`src/rtl/tlul_dev_pkg.sv`:
```
// -----------------------------------------------------------------------------
// tlul_dev_pkg
// Types shared by the TL-UL device responder and its legality checker:
//   state_e     : responder FSM state (IDLE / ACCESS / RESP).
//   err_cause_e : why a transaction was answered with d_error.
//   lane_mask() : byte lanes covered by an aligned access of a given size.
// -----------------------------------------------------------------------------
package tlul_dev_pkg;

    typedef enum logic [1:0] {
        ST_IDLE   = 2'd0,
        ST_ACCESS = 2'd1,
        ST_RESP   = 2'd2
    } state_e;

    typedef enum logic [2:0] {
        ERR_NONE    = 3'd0,
        ERR_OPCODE  = 3'd1,
        ERR_ALIGN   = 3'd2,
        ERR_MASK    = 3'd3,
        ERR_RANGE   = 3'd4,
        ERR_TIMEOUT = 3'd5
    } err_cause_e;

    // Lanes touched by an access of 2**size bytes at byte offset addr_lo.
    // Only meaningful for size <= 2 and an address already aligned to size.
    function automatic logic [3:0] lane_mask(input logic [1:0] size,
                                             input logic [1:0] addr_lo);
        case (size)
            2'd0:    lane_mask = 4'b0001 << addr_lo;
            2'd1:    lane_mask = addr_lo[1] ? 4'b1100 : 4'b0011;
            default: lane_mask = 4'b1111;
        endcase
    endfunction

endpackage

```
`src/rtl/tlul_pkg.sv`:
```
// -----------------------------------------------------------------------------
// tlul_pkg
// TL-UL channel definitions shared by hosts and devices on the bus.
//   tl_h2d_t : A channel (host -> device) plus the host's d_ready.
//   tl_d2h_t : D channel (device -> host) plus the device's a_ready.
// Opcode constants are plain localparams so that illegal opcodes can still be
// carried on the bus and reported as errors by the receiving device.
// -----------------------------------------------------------------------------
package tlul_pkg;

    localparam logic [2:0] OpPutFullData    = 3'd0;
    localparam logic [2:0] OpPutPartialData = 3'd1;
    localparam logic [2:0] OpGet            = 3'd4;

    localparam logic [2:0] OpAccessAck      = 3'd0;
    localparam logic [2:0] OpAccessAckData  = 3'd1;

    typedef struct packed {
        logic        a_valid;
        logic [2:0]  a_opcode;
        logic [1:0]  a_size;
        logic [7:0]  a_source;
        logic [31:0] a_address;
        logic [3:0]  a_mask;
        logic [31:0] a_data;
        logic        d_ready;
    } tl_h2d_t;

    typedef struct packed {
        logic        d_valid;
        logic [2:0]  d_opcode;
        logic [2:0]  d_param;
        logic [1:0]  d_size;
        logic [7:0]  d_source;
        logic        d_sink;
        logic [31:0] d_data;
        logic        d_error;
        logic        a_ready;
    } tl_d2h_t;

endpackage

```
`src/rtl/tlul_dev_err_chk.sv`:
```
// -----------------------------------------------------------------------------
// tlul_dev_err_chk
// Combinational legality check of one TL-UL A beat against the device window.
// Inputs : a_opcode, a_size, a_address, a_mask (A channel fields).
// Outputs: err_o   - beat must be answered with d_error and no register access.
//          cause_o - first failing rule, checked in the order
//                    opcode, size/alignment, mask, address window.
// -----------------------------------------------------------------------------
module tlul_dev_err_chk
    import tlul_pkg::*;
    import tlul_dev_pkg::*;
#(
    parameter logic [31:0] BaseAddr = 32'h0,
    parameter logic [31:0] AddrMask = 32'h0000_0FFF
) (
    input  logic [2:0]  a_opcode,
    input  logic [1:0]  a_size,
    input  logic [31:0] a_address,
    input  logic [3:0]  a_mask,
    output logic        err_o,
    output err_cause_e  cause_o
);

    logic opcode_ok;
    logic misaligned;
    logic mask_bad;
    logic range_hit;

    assign opcode_ok  = (a_opcode == OpGet) || (a_opcode == OpPutFullData) ||
                        (a_opcode == OpPutPartialData);
    assign misaligned = ((a_size == 2'd1) && a_address[0]) ||
                        ((a_size == 2'd2) && (a_address[1:0] != 2'b00));
    // A full put must cover exactly the lanes of its size; every beat needs
    // at least one lane enabled.
    assign mask_bad   = (a_mask == 4'b0000) ||
                        ((a_opcode == OpPutFullData) &&
                         (a_mask != lane_mask(a_size, a_address[1:0])));
    assign range_hit  = (a_address & ~AddrMask) == BaseAddr;

    always_comb begin
        cause_o = ERR_NONE;
        if (!opcode_ok) begin
            cause_o = ERR_OPCODE;
        end else if ((a_size > 2'd2) || misaligned) begin
            cause_o = ERR_ALIGN;
        end else if (mask_bad) begin
            cause_o = ERR_MASK;
        end else if (!range_hit) begin
            cause_o = ERR_RANGE;
        end
    end

    assign err_o = (cause_o != ERR_NONE);

endmodule

```
`src/rtl/tlul_dev_responder.sv`:
```
// -----------------------------------------------------------------------------
// tlul_dev_responder
// TL-UL device front end that turns one A beat at a time into a simple
// register access and returns the matching D beat.
// Ports:
//   clk_i, rst_i        : clock, asynchronous active-high reset.
//   tl_i / tl_o         : TL-UL A channel + d_ready in, D channel + a_ready out.
//   reg_req_o           : register access active (only while in ACCESS).
//   reg_we_o            : 1 = write, 0 = read.
//   reg_addr_o          : word-aligned byte offset of the access in the window.
//   reg_wdata_o/reg_be_o: write data and byte enables of the captured beat.
//   reg_rvalid_i        : access complete; reg_rdata_i/reg_err_i sampled with it.
// Flow: IDLE accepts a beat; illegal beats go straight to RESP with d_error,
// legal ones to ACCESS until reg_rvalid_i or TimeoutCycles ACCESS cycles.
// -----------------------------------------------------------------------------
module tlul_dev_responder
    import tlul_pkg::*;
    import tlul_dev_pkg::*;
#(
    parameter logic [31:0] BaseAddr      = 32'h0,
    parameter logic [31:0] AddrMask      = 32'h0000_0FFF,
    parameter int unsigned TimeoutCycles = 255
) (
    input  logic        clk_i,
    input  logic        rst_i,
    input  tl_h2d_t     tl_i,
    output tl_d2h_t     tl_o,
    output logic        reg_req_o,
    output logic        reg_we_o,
    output logic [31:0] reg_addr_o,
    output logic [31:0] reg_wdata_o,
    output logic [3:0]  reg_be_o,
    input  logic        reg_rvalid_i,
    input  logic [31:0] reg_rdata_i,
    input  logic        reg_err_i
);

    // Counter only has to reach TimeoutCycles-1 (cycles are counted from 0).
    localparam int unsigned CntW = (TimeoutCycles > 1) ? $clog2(TimeoutCycles) : 1;
    localparam logic [CntW-1:0] CntLast = CntW'(TimeoutCycles - 1);

    state_e          state_q, state_d;
    logic [CntW-1:0] cnt_q, cnt_d;
    logic            rdy_q, rdy_d;
    logic [2:0]      op_q, op_d;
    logic [1:0]      size_q, size_d;
    logic [7:0]      source_q, source_d;
    logic [31:0]     addr_q, addr_d;
    logic [3:0]      mask_q, mask_d;
    logic [31:0]     wdata_q, wdata_d;
    err_cause_e      cause_q, cause_d;
    logic            rerr_q, rerr_d;
    logic [31:0]     resp_data_q, resp_data_d;

    logic            chk_err;
    err_cause_e      chk_cause;
    logic            a_ready;
    logic            accept;
    logic            in_access;

    tlul_dev_err_chk #(
        .BaseAddr (BaseAddr),
        .AddrMask (AddrMask)
    ) u_err_chk (
        .a_opcode  (tl_i.a_opcode),
        .a_size    (tl_i.a_size),
        .a_address (tl_i.a_address),
        .a_mask    (tl_i.a_mask),
        .err_o     (chk_err),
        .cause_o   (chk_cause)
    );

    // rdy_q keeps a_ready low while in reset and rises on the first edge after.
    assign a_ready   = rdy_q && (state_q == ST_IDLE);
    assign accept    = tl_i.a_valid && a_ready;
    assign in_access = (state_q == ST_ACCESS);

    always_comb begin
        state_d     = state_q;
        cnt_d       = cnt_q;
        rdy_d       = 1'b1;
        op_d        = op_q;
        size_d      = size_q;
        source_d    = source_q;
        addr_d      = addr_q;
        mask_d      = mask_q;
        wdata_d     = wdata_q;
        cause_d     = cause_q;
        rerr_d      = rerr_q;
        resp_data_d = resp_data_q;

        case (state_q)
            ST_IDLE: begin
                if (accept) begin
                    op_d     = tl_i.a_opcode;
                    size_d   = tl_i.a_size;
                    source_d = tl_i.a_source;
                    addr_d   = tl_i.a_address;
                    mask_d   = tl_i.a_mask;
                    wdata_d  = tl_i.a_data;
                    cause_d  = chk_cause;
                    rerr_d   = 1'b0;
                    cnt_d    = '0;
                    if (chk_err) begin
                        state_d     = ST_RESP;
                        resp_data_d = (tl_i.a_opcode == OpGet) ? 32'hFFFF_FFFF : 32'h0;
                    end else begin
                        state_d     = ST_ACCESS;
                        resp_data_d = 32'h0;
                    end
                end
            end
            ST_ACCESS: begin
                // A completion in the last allowed cycle beats the timeout.
                if (reg_rvalid_i) begin
                    state_d     = ST_RESP;
                    rerr_d      = reg_err_i;
                    resp_data_d = (op_q == OpGet) ? reg_rdata_i : 32'h0;
                end else if (cnt_q == CntLast) begin
                    state_d     = ST_RESP;
                    cause_d     = ERR_TIMEOUT;
                    resp_data_d = 32'hFFFF_FFFF;
                end else begin
                    cnt_d = cnt_q + CntW'(1);
                end
            end
            ST_RESP: begin
                if (tl_i.d_ready) begin
                    state_d = ST_IDLE;
                end
            end
            default: begin
                state_d = ST_IDLE;
            end
        endcase
    end

    always_ff @(posedge clk_i or posedge rst_i) begin
        if (rst_i) begin
            state_q     <= ST_IDLE;
            cnt_q       <= '0;
            rdy_q       <= 1'b0;
            op_q        <= 3'd0;
            size_q      <= 2'd0;
            source_q    <= 8'd0;
            addr_q      <= 32'd0;
            mask_q      <= 4'd0;
            wdata_q     <= 32'd0;
            cause_q     <= ERR_NONE;
            rerr_q      <= 1'b0;
            resp_data_q <= 32'd0;
        end else begin
            state_q     <= state_d;
            cnt_q       <= cnt_d;
            rdy_q       <= rdy_d;
            op_q        <= op_d;
            size_q      <= size_d;
            source_q    <= source_d;
            addr_q      <= addr_d;
            mask_q      <= mask_d;
            wdata_q     <= wdata_d;
            cause_q     <= cause_d;
            rerr_q      <= rerr_d;
            resp_data_q <= resp_data_d;
        end
    end

    always_comb begin
        tl_o          = '0;
        tl_o.a_ready  = a_ready;
        tl_o.d_valid  = (state_q == ST_RESP);
        tl_o.d_opcode = (op_q == OpGet) ? OpAccessAckData : OpAccessAck;
        tl_o.d_size   = size_q;
        tl_o.d_source = source_q;
        tl_o.d_data   = resp_data_q;
        tl_o.d_error  = (cause_q != ERR_NONE) || rerr_q;
    end

    // Register-side fields are forced to zero outside ACCESS so the register
    // block never sees stale request data.
    assign reg_req_o   = in_access;
    assign reg_we_o    = in_access && (op_q != OpGet);
    assign reg_addr_o  = in_access ? (addr_q & AddrMask & 32'hFFFF_FFFC) : 32'h0;
    assign reg_wdata_o = in_access ? wdata_q : 32'h0;
    assign reg_be_o    = in_access ? mask_q : 4'h0;

endmodule

```
`config.mk`:
```
export PLATFORM = ihp-sg13g2
export DESIGN_NAME = tlul_dev_responder
export DESIGN_NICKNAME = d
export VERILOG_FILES = /design/src/rtl/tlul_dev_pkg.sv /design/src/rtl/tlul_pkg.sv /design/src/rtl/tlul_dev_err_chk.sv /design/src/rtl/tlul_dev_responder.sv
export SDC_FILE = /design/constraint.sdc
export NUM_CORES = 1
export LEC_CHECK = 0
export BUFFER_PORTS_ARGS = -buffer_cell sg13g2_buf_2
export CAP_MARGIN = 20
export CORE_MARGIN = 24
export CORE_UTILIZATION = 44
export DETAILED_ROUTE_END_ITERATION = 8
export PLACE_DENSITY = 0.86
export SLEW_MARGIN = 25
export SYNTH_ARGS = -nofsm -noshare
export SYNTH_HDL_FRONTEND = slang
export SYNTH_SLANG_ARGS = --single-unit
export TNS_END_PERCENT = 20
```
`constraint.sdc`:
```
create_clock -name clk_i -period 2.2 [get_ports clk_i]
set_input_delay 0.22 -clock clk_i [delete_from_list [all_inputs] [get_ports clk_i]]
set_output_delay 0.22 -clock clk_i [all_outputs]
set_load 0.02 [all_outputs]
```
### After elaboration in Yosys (flattened, before gate mapping)

Index checks and enable logic that the tools add are counted.

| cells by class | value |
|---|---|
| add/subtract/negate cells | 1 |
| order comparisons | 1 |
| equality and inequality tests | 17 |
| shifts and indexed selects | 1 |
| multiplexer cells | 34 |
| reduce and logical (&&, ||, !) cells | 27 |

Operators with widths:

| cell | count |
|---|---|
| 2-to-1 mux 32 bit | 7 |
| case mux 32 bit (2 select lines) | 1 |
| zero test 32 bit | 1 |
| 2-to-1 mux 8 bit | 3 |
| 2-to-1 mux 3 bit | 7 |
| case mux 8 bit (2 select lines) | 1 |
| 2-to-1 mux 12 bit | 1 |
| 2-to-1 mux 2 bit | 5 |
| inequality test 2 bit (second input constant) | 5 |
| AND reduction 3 bit | 3 |
| adder 8 x 1 -> 8 bit (second input constant) | 1 |
| == test 8 bit (second input constant) | 1 |
| 2-to-1 mux 4 bit | 2 |
| case mux 4 bit (2 select lines) | 1 |
| AND reduction 4 bit | 2 |
| == test 3 bit (second input constant) | 2 |
| logical AND 1 bit | 6 |
| logical OR 1 bit | 6 |
| case mux 2 bit (3 select lines) | 1 |
| case mux 3 bit (2 select lines) | 1 |
| nonzero test 3 bit | 2 |
| == test 2 x 1 -> 1 bit (second input constant) | 2 |
| == test 2 bit (second input constant) | 2 |
| zero test 2 bit | 2 |
| 13 further kinds | 16 |

| storage, ports and cells | value |
|---|---|
| flip-flop bits (word level) | 108 |
| word-level logic and storage cells | 93 |

### Depth between registers and ports, before layout

Gate-level depths: netlist of run 1.

| logic depth | value |
|---|---|
| word-level depth | 12 |
| depth in mapped cells | 9 |
| mapped depth without buffers | 6 |

### By module

From an unflattened synthesis of run 1, not the netlist that was laid out.

| second synthesis, totals | value |
|---|---|
| cell total of the unflattened synthesis | 501 |
| area total of the unflattened synthesis | 9783.0 um^2 |

Modules (own cells, without submodules):

| module | instances | cells an instance | area an instance (um^2) | sequential area each (um^2) |
|---|---|---|---|---|
| tlul_dev_responder | 1 | 456 | 9363.9 | 5192.8 |
| tlul_dev_err_chk | 1 | 45 | 419.1 | 0.0 |

### Worst setup path before layout of run 1

No wires, ideal clock.

| path | value |
|---|---|
| kind | input port to flip-flop |
| start point | in tl_i[77] (netlist name) |
| end point | reg resp_data_q[10] |
| setup time | 0.126 ns |
| arrival | 1.115 ns |
| data required time | 2.074 ns |
| slack | 0.959 ns |
| cell stages on the path | 9 |
| buffers on the path | 3 |
| cells stage by stage | buf_8 or3_1 a21oi_2 and4_2 nand3b_1 and2_2 buf_8 buf_16 a22oi_1 |

| on the way | value |
|---|---|
| cells in the longest elaborated chain, start to end | 12 |
| elaborated cells between the ends (all ways) | 19 |
| those cells by class | order compare: 1; eq/ne: 3; mux: 7; reduce/logical: 8 |

RTL lines:

| what | line | source |
|---|---|---|
| from (decl) | tlul_dev_responder.sv:26 | `input tl_h2d_t tl_i,` |
| == test 2 x 1 -> 1 bit / zero test 2 bit (equally long branches) | tlul_dev_pkg.sv:29, tlul_dev_err_chk.sv:31 |  |
| case mux 4 bit (2 select lines) | tlul_dev_pkg.sv:29 | `case (size)` |
| inequality test 4 bit | tlul_dev_err_chk.sv:37 | `(a_mask != lane_mask(a_size, a_address[1:0])));` |
| logical AND 1 bit | tlul_dev_err_chk.sv:36 | `((a_opcode == OpPutFullData) &&` |
| logical OR 1 bit | tlul_dev_err_chk.sv:35 | `assign mask_bad = (a_mask == 4'b0000) \|\|` |
| 2-to-1 mux 3 bit | tlul_dev_err_chk.sv:46 | `end else if (mask_bad) begin` |
| 2-to-1 mux 3 bit (*) | tlul_dev_err_chk.sv:44 | `end else if ((a_size > 2'd2) \|\| misaligned) begin` |
| 2-to-1 mux 3 bit (*) | tlul_dev_err_chk.sv:42 | `if (!opcode_ok) begin` |
| nonzero test 3 bit (*) | tlul_dev_err_chk.sv:53 | `assign err_o = (cause_o != ERR_NONE);` |
| 2-to-1 mux 32 bit (*) | tlul_dev_responder.sv:104 | `if (chk_err) begin` |
| 2-to-1 mux 32 bit (*) | tlul_dev_responder.sv:94 | `if (accept) begin` |
| case mux 32 bit (2 select lines) (*) | tlul_dev_responder.sv:92 | `case (state_q)` |
| to (signal assigned) | tlul_dev_responder.sv:164 | `resp_data_q <= resp_data_d;` |
| to (decl) | tlul_dev_responder.sv:53 | `logic [31:0] resp_data_q, resp_data_d;` |

Every way passes the cells marked *; elsewhere a longest branch is shown, timed or not. The select of a mux whose other input is x is not followed.
A chain may end at the register's enable or synchronous reset.

### Worst setup path after layout of run 1

| path | value |
|---|---|
| start point | reg state_q[0] |
| end point | out reg_wdata_o[10] |

| on the way | value |
|---|---|
| cells in the longest elaborated chain, start to end | 2 |

RTL lines:

| what | line | source |
|---|---|---|
| from (decl) | tlul_dev_responder.sv:42 | `state_e state_q, state_d;` |
| from (signal assigned) | tlul_dev_responder.sv:153 | `state_q <= state_d;` |
| == test 2 x 1 -> 1 bit | tlul_dev_responder.sv:76 | `assign in_access = (state_q == ST_ACCESS);` |
| 2-to-1 mux 32 bit | tlul_dev_responder.sv:184 | `assign reg_wdata_o = in_access ? wdata_q : 32'h0;` |
| to (decl) | tlul_dev_responder.sv:31 | `output logic [31:0] reg_wdata_o,` |

Every way passes these cells.

==> impl_metrics.toml, run 1 <==
[clock_tree]
insertion_delay_ps = 290
cts_sinks = 106
cts_tree = "done"
cts_buffers = 17
cts_setup_buffers = 0
cts.clk_slew.worst_paths_ps = 30
cts_hold_buf = 0
clock_path_buffers = 2
cts.repair.resized = 0
h-tree-depth = 4
cts-root-buf = "buf_8"

[floorplan]
rows = 37
dieArea_mm2 = 0.0371
start_util_pct = 45.6
io_pins = 241
n_tap_cell = 0
coreArea_mm2 = 0.0202
die_width_um = 193
fp.dieH_um = 193

[power]
clkPwrFrac_pct = 29.7
p_sw_share_pct = 18.4
powerDensity_mw_per_mm2 = 464
p_int_mw = 4.47
p_leak_nw = 610
p_seq_share_pct = 57.9
p_sw_mw = 1.01
vdd_drop_max_mv = 5.96
p_comb_share_pct = 12.3
fin_total_pwr_mw = 5.48

[critical_path]
crit_required_ps = 1980
crit_buf_inv = 6
arrival_ps = 1630
rr_startpoint = "state_q[0]$_DFFE_PP0P_"
crit_path_end_kind = "output port"
worstPathCellList = "inv_1, nor2_1, buf_1, buf_1, buf_1, buf_1, and2_1, buf_2"
startpoint_type = "flip-flop"
r2r_setup_slack_ps = 610
cp_slowest_cell = "dfrbpq_1"
critPathMostFrequentCell = "buf_1"
critPathTopFamily = "buffers and inverters"
reg2reg_to = "resp_data_q[13]$_DFFE_PP0P_"
r2r_cells = 8
crit_type = "reg -> out"
cp_max_fo = 8
cp.depth = 8
cp_slowest_stage_delay_ps = 230

[timing]
holdWs_ps = 93.0
fmax_ghz = 0.542
worstMarginPinSlew_ps = 288
min_period_over_period_pct = 83.9
period_needed_ps = 1850
max_slew_margin_pct = 88.5
finalSetupTns_ps = 0
hold_viol = 0
setup_violations = 0
finalWorstSetupSlack_ps = 353
rsz0062_at_grt = "no"
drv_slew = 0
drv_fanout = 1
clock_skew_ps = 12.7

[global_route]
grtUsageTotal_pct = 7.61
grt_pass1_wl_mm = 31.2
grt_max_degree = 17
grt_pass1_vias = 4223
use_metal3_pct = 11.7
grt.busiest_layer = "Metal2"
globalRoutemetal2Util_pct = 19.6
grt_overflow_total = 0
grt_antenna_before_repair = 0
grtUsagemetal4_pct = 0.0965

[place]
place.gp.congestion = 0.609
numPortBuffers = 212
place_area_mm2 = 0.0110
dp_cells = 714
place_hpwl_mm = 18.5
place_ws_ps = 591

[synthesis]
synth_area_leaders = "dfrbpq_1 56%, mux2_1 11%, and2_1 5.1%, a22oi_1 3.9%, nand2_1 3.4%"
yosysSeqAreaShare_pct = 56.4
synth_top_flop_cell = "dfrbpq_1"
synth_seq_cells = 106
syn_inst = 484
synth-warning-count = 1
synth_cell_types = 38
synth_most_common_cell = "dfrbpq_1"
yosysTopAreaCell = "dfrbpq_1"
synth_area_mm2 = 0.00921
synthDominantCellAreaShare_pct = 56.4
syn_area_per_cell_um2 = 19.0
synth_common_cells = "106 x dfrbpq_1, 55 x mux2_1, 52 x and2_1"

[status]
violations = "max-fanout violations"
outcome = "complete, but fails checks"

[hold_path]
worstHoldStart = "reg_rdata_i[5]"
hold_end = "resp_data_q[5]$_DFFE_PP0P_"
hold_path.class = "in -> reg"
min_path_cells = 3

[layout]
final_net_count = 852
drive_above_1_share_pct = 32.4
area_growth_syn_to_layout_pct = 28.3
stdcell_area_mm2 = 0.0118
antenna_cells = 0
instances_no_fill = 737
fin_util_pct = 58.5

[detailed_routing]
wl_per_cell_um = 29.8
drc = 0
wl_mm = 21.9
first_iter_violations = 169
num_vias = 3993
dr.pass1.iters = 4
viasPerCell = 5.42
ant_nets = 0

[job]
maxCapViolations = 0
## power by group through the flow
stage / clock (mW) / combinational, mW / sequential [mW]
after floorplan: 0 / 0.336 / 3.25
after global placement: 0 / 0.657 / 3.19
after detailed placement: 0 / 0.676 / 3.20
after CTS: 1.65 / 0.679 / 3.18
after global routing: 1.72 / 0.731 / 3.21
final: 1.63 / 0.676 / 3.18
## cells in the final DEF, fill, tap and decap left out, drive strengths merged
master,instances
xnor2,5
o21ai,9
a21oi,9
nor2b,5
nand3,6
and4,1
a22oi,33
and3,2
tiehi,1
nand2,43
inv,48
nor4,8
xor2,2
or3,1
and2,53
tielo,28
or2,1
nand3b,3
a221oi,2
dfrbpq,106
nor3,4
nor2,16
a21o,3
nand2b,9
or4,2
mux2,56
nand4,2
buf,279
## worst reg2reg max path, stage by stage, from the launching register on
cell	delay (ps)
dfrbpq_1	230
inv_1	90
nor2_1	200
buf_1	190
and2_1	170
buf_1	190
buf_1	200
nand2_1	100
a22oi_1	90
## cell families (layout without fill, tap and decap cells)
family | Yosys count | in the layout | share of synthesized area [%]
other | 2 | 29 | 0.158
muxes | 56 | 56 | 11.0
xor gates and xnor gates | 7 | 7 | 1.10
AOI/OAI and AO/OA | 56 | 56 | 6.51
DFF | 106 | 106 | 56.4
buffers and inverters | 101 | 327 | 9.59
and+or+nand+nor | 156 | 156 | 15.2
## sequential cells by signal (all words and copies together), names as in the netlist, 3 cells and up
name	cells
addr_q	10
cause_q	3
cnt_q	8
mask_q	4
op_q	3
resp_data_q	32
source_q	8
wdata_q	32
## worst max path at each step
stage / startpoint / end / slack [ps]
2_1_floorplan: rst_i / addr_q[10]$_DFFE_PP0P_ / 840
3_3_place_gp: state_q[0]$_DFFE_PP0P_ / resp_data_q[14]$_DFFE_PP0P_ / 650
3_5_place_dp: tl_i[77] / resp_data_q[28]$_DFFE_PP0P_ / 590
4_1_cts: state_q[0]$_DFFE_PP0P_ / reg_wdata_o[17] / 340
5_1_grt: state_q[0]$_DFFE_PP0P_ / reg_wdata_o[15] / 160
6_report: state_q[0]$_DFFE_PP0P_ / reg_wdata_o[10] / 350
## layout make-up
cell class | count | area (µm²)
Fill cell | 1048 | 8380
Sequential cell | 106 | 5190
Multi-Input combinational cell | 275 | 3120
Timing Repair Buffer | 262 | 2290
Clock buffer | 17 | 749
Inverter | 42 | 230
Tie cell | 29 | 210
Clock inverter | 6 | 32.7
## metal layers
metal	up-vias	wire [µm]	share of wire (%)
Metal1	2130	-	-
Metal2	1784	12000	55
Metal3	79	9500	43
Metal4	0	473	2.2
Metal5	-	0	0
Power figures use the tool's default switching activity.
==> run 2: changes to the inputs <==
--- a/config.mk
+++ b/config.mk
@@ -5,12 +5,13 @@
 export SDC_FILE = /design/constraint.sdc
 export NUM_CORES = 1
 export LEC_CHECK = 0
+export ABC_AREA = 1
 export BUFFER_PORTS_ARGS = -buffer_cell sg13g2_buf_2
 export CAP_MARGIN = 20
 export CORE_MARGIN = 24
-export CORE_UTILIZATION = 44
+export CORE_UTILIZATION = 50
 export DETAILED_ROUTE_END_ITERATION = 8
-export PLACE_DENSITY = 0.86
+export PLACE_DENSITY = 0.9
 export SLEW_MARGIN = 25
 export SYNTH_ARGS = -nofsm -noshare
 export SYNTH_HDL_FRONTEND = slang
==> constraint.sdc (replaced) <==
create_clock -name clk_i -period 1.7 [get_ports clk_i]
set_input_delay 0.17 -clock clk_i [delete_from_list [all_inputs] [get_ports clk_i]]
set_output_delay 0.17 -clock clk_i [all_outputs]
set_load 0.02 [all_outputs]
==> impl_metrics.toml, run 2 <==
[synthesis]
synth_seq_cells = 106
synth_cell_types = 33
syn_inst = 616
synth-warning-count = 1
synth_most_common_cell = "dfrbpq_1"
yosysSeqAreaShare_pct = 51.6
synth_area_mm2 = 0.0101
synth_area_leaders = "dfrbpq_1 52%, mux2_1 5.8%, nor2b_1 5.6%, nor3_2 5.4%, o21ai_1 4.5%"
yosysTopAreaCell = "dfrbpq_1"
synth_common_cells = "106 x dfrbpq_1, 76 x inv_1, 62 x nor2b_1"
synth_top_flop_cell = "dfrbpq_1"
synthDominantCellAreaShare_pct = 51.6
syn_area_per_cell_um2 = 16.3

[critical_path]
r2r_cells = 10
cp.depth = 10
crit_type = "reg -> reg"
cp_slowest_stage_delay_ps = 210
critPathMostFrequentCell = "nand2_2"
cp_max_fo = 8
startpoint_type = "flip-flop"
r2r_setup_slack_ps = 150
crit_path_end_kind = "flip-flop"
crit_end = "resp_data_q[22]$_DFFE_PP0P_"
crit_required_ps = 1870
critPathLaunch = "cnt_q[6]$_DFFE_PP0P_"
reg2reg_to = "resp_data_q[22]$_DFFE_PP0P_"
rr_startpoint = "cnt_q[6]$_DFFE_PP0P_"
arrival_ps = 1720
crit_buf_inv = 3
cp_slowest_cell = "nand4_1"
worstPathCellList = "inv_1, nor4_1, nand4_1, nand2_2, nand2_2, inv_8, buf_1, o21ai_1, nor3_2, nor2b_1"
critPathTopFamily = "simple AND/OR/NAND/NOR gates"

[clock_tree]
cts-root-buf = "buf_8"
cts_sinks = 106
clock_path_buffers = 2
cts_buffers = 17
cts.clk_slew.worst_paths_ps = 30
cts_tree = "done"
h-tree-depth = 4
insertion_delay_ps = 290
cts_hold_buf = 0

[hold_path]
worstHoldStart = "tl_i[43]"
hold_path.class = "in -> reg"

[layout]
drive_above_1_share_pct = 32.9
antenna_cells = 0
fill_cells = 914
top_regs = "resp_data_q (32), wdata_q (32), addr_q (10)"
final_common_cell = "buf_2"
layout_common_cells = "219 x buf_2, 106 x dfrbpq_1, 81 x inv_1"
instances_no_fill = 882
fin_util_pct = 66.7
stdcell_area_mm2 = 0.0128
final_net_count = 997
area_growth_syn_to_layout_pct = 27.5

[power]
p_leak_nw = 502
vdd_drop_max_mv = 5.17
powerDensity_mw_per_mm2 = 596
fin_total_pwr_mw = 7.66

[timing]
fmax_ghz = 0.643
drv_fanout = 1
hold_viol = 0
worstMarginPinSlew_ps = 299
rsz0062_at_grt = "no"
period_needed_ps = 1550
setup_violations = 0
min_period_over_period_pct = 91.5
holdWs_ps = 60.4
max_slew_margin_pct = 88.1
finalWorstSetupSlack_ps = 145
clock_skew_ps = 2.44
drv_slew = 0
finalSetupTns_ps = 0

[global_route]
grt_pass1_vias = 4885
grt_overflow_total = 0
grt_pass1_wl_mm = 34.6
grt_max_degree = 17
grtUsageTotal_pct = 8.47
grt_antenna_before_repair = 0

[place]
place.gp.congestion = 0.604
place_hpwl_mm = 19.8
dp_cells = 858
place_ws_ps = 64.9
place_area_mm2 = 0.0120
numPortBuffers = 212

[floorplan]
fp.dieH_um = 190
start_util_pct = 52.3
dieArea_mm2 = 0.0361
coreArea_mm2 = 0.0193
io_pins = 241
n_tap_cell = 0
rows = 36
die_width_um = 190

[job]
maxCapViolations = 0

[detailed_routing]
ant_nets = 0
drc = 0
wl_metal3_mm = 11.1
dr.pass1.iters = 4
wl_per_cell_um = 26.6
num_vias = 4650
metal4_length_um = 314
first_iter_violations = 200
wl_metal2_mm = 12.1
viasPerCell = 5.27
wl_mm = 23.5

[status]
violations = "max-fanout violations"
outcome = "complete, but fails checks"
run 2: cell count changes in the layout (fill, tap and decap cells not counted), moves of 32 or more:
cell / delta
nor2b_1: +57
and2_1: -49
o21ai_1: +41
nor2_1: +37
inv_1: +34
nor3_2: +32
run 2: area by class of cell:
type                    instances  area [µm²]  share of cell area, %
tie cells                      29         210                   1.64
repair buffers                278        2410                   18.8
flip-flops and latches        106        5190                   40.4
inverters                      81         470                   3.66
clock inverters                 6        32.7                  0.254
multi-input cells             365        3770                   29.4
clock buffers                  17         749                   5.83
run 2: how the worst min path moves through the flow:
stage,to,slack [ps],cells past startpoint
floorplan,cnt_q[4]$_DFFE_PP0P_,260,1
global placement,cnt_q[4]$_DFFE_PP0P_,280,1
detailed placement,op_q[0]$_DFFE_PP0P_,280,2
CTS,addr_q[6]$_DFFE_PP0P_,40,3
global route,addr_q[6]$_DFFE_PP0P_,40,3
finish,addr_q[6]$_DFFE_PP0P_,60,3
run 2: worst register-to-register path, stage delays in order (launching register included):
cell      delay, ps
dfrbpq_1        190
inv_1            60
nor4_1          180
nand4_1         210
nand2_2          90
nand2_2         190
inv_8            70
buf_1           170
o21ai_1         110
nor3_2          120
nor2b_1          60
run 2: kinds of logic after synthesis:
group | Yosys count | share of synthesized area (%)
buffers and inverters | 143 | 10.8
muxes | 32 | 5.77
xor gates and xnor gates | 2 | 0.288
and+or+nand+nor | 251 | 24.1
DFF | 106 | 51.6
AOI/OAI and AO/OA | 80 | 7.30
other | 2 | 0.144
run 2: routing by layer:
metal,track usage (%),part of all wire (%),vias to the layer above
Metal1,-,-,2511
Metal2,20.1,51,2067
Metal3,14.4,47,72
Metal4,0,1.3,0
Metal5,0,0,-
run 2: repair_timing:
item / in CTS / in global routing
pin swaps: 1 / 0
endpoints found under the setup margin: 8 / 8
resized for setup: 0 / 3
setup buffers: 1 / 0
run 2: where the power goes:
group | internal [mW] | switching [mW] | total (mW)
clock | 1.42 | 0.703 | 2.12
combinational | 0.643 | 0.648 | 1.29
sequential | 4.07 | 0.174 | 4.24
total | 6.13 | 1.52 | 7.66
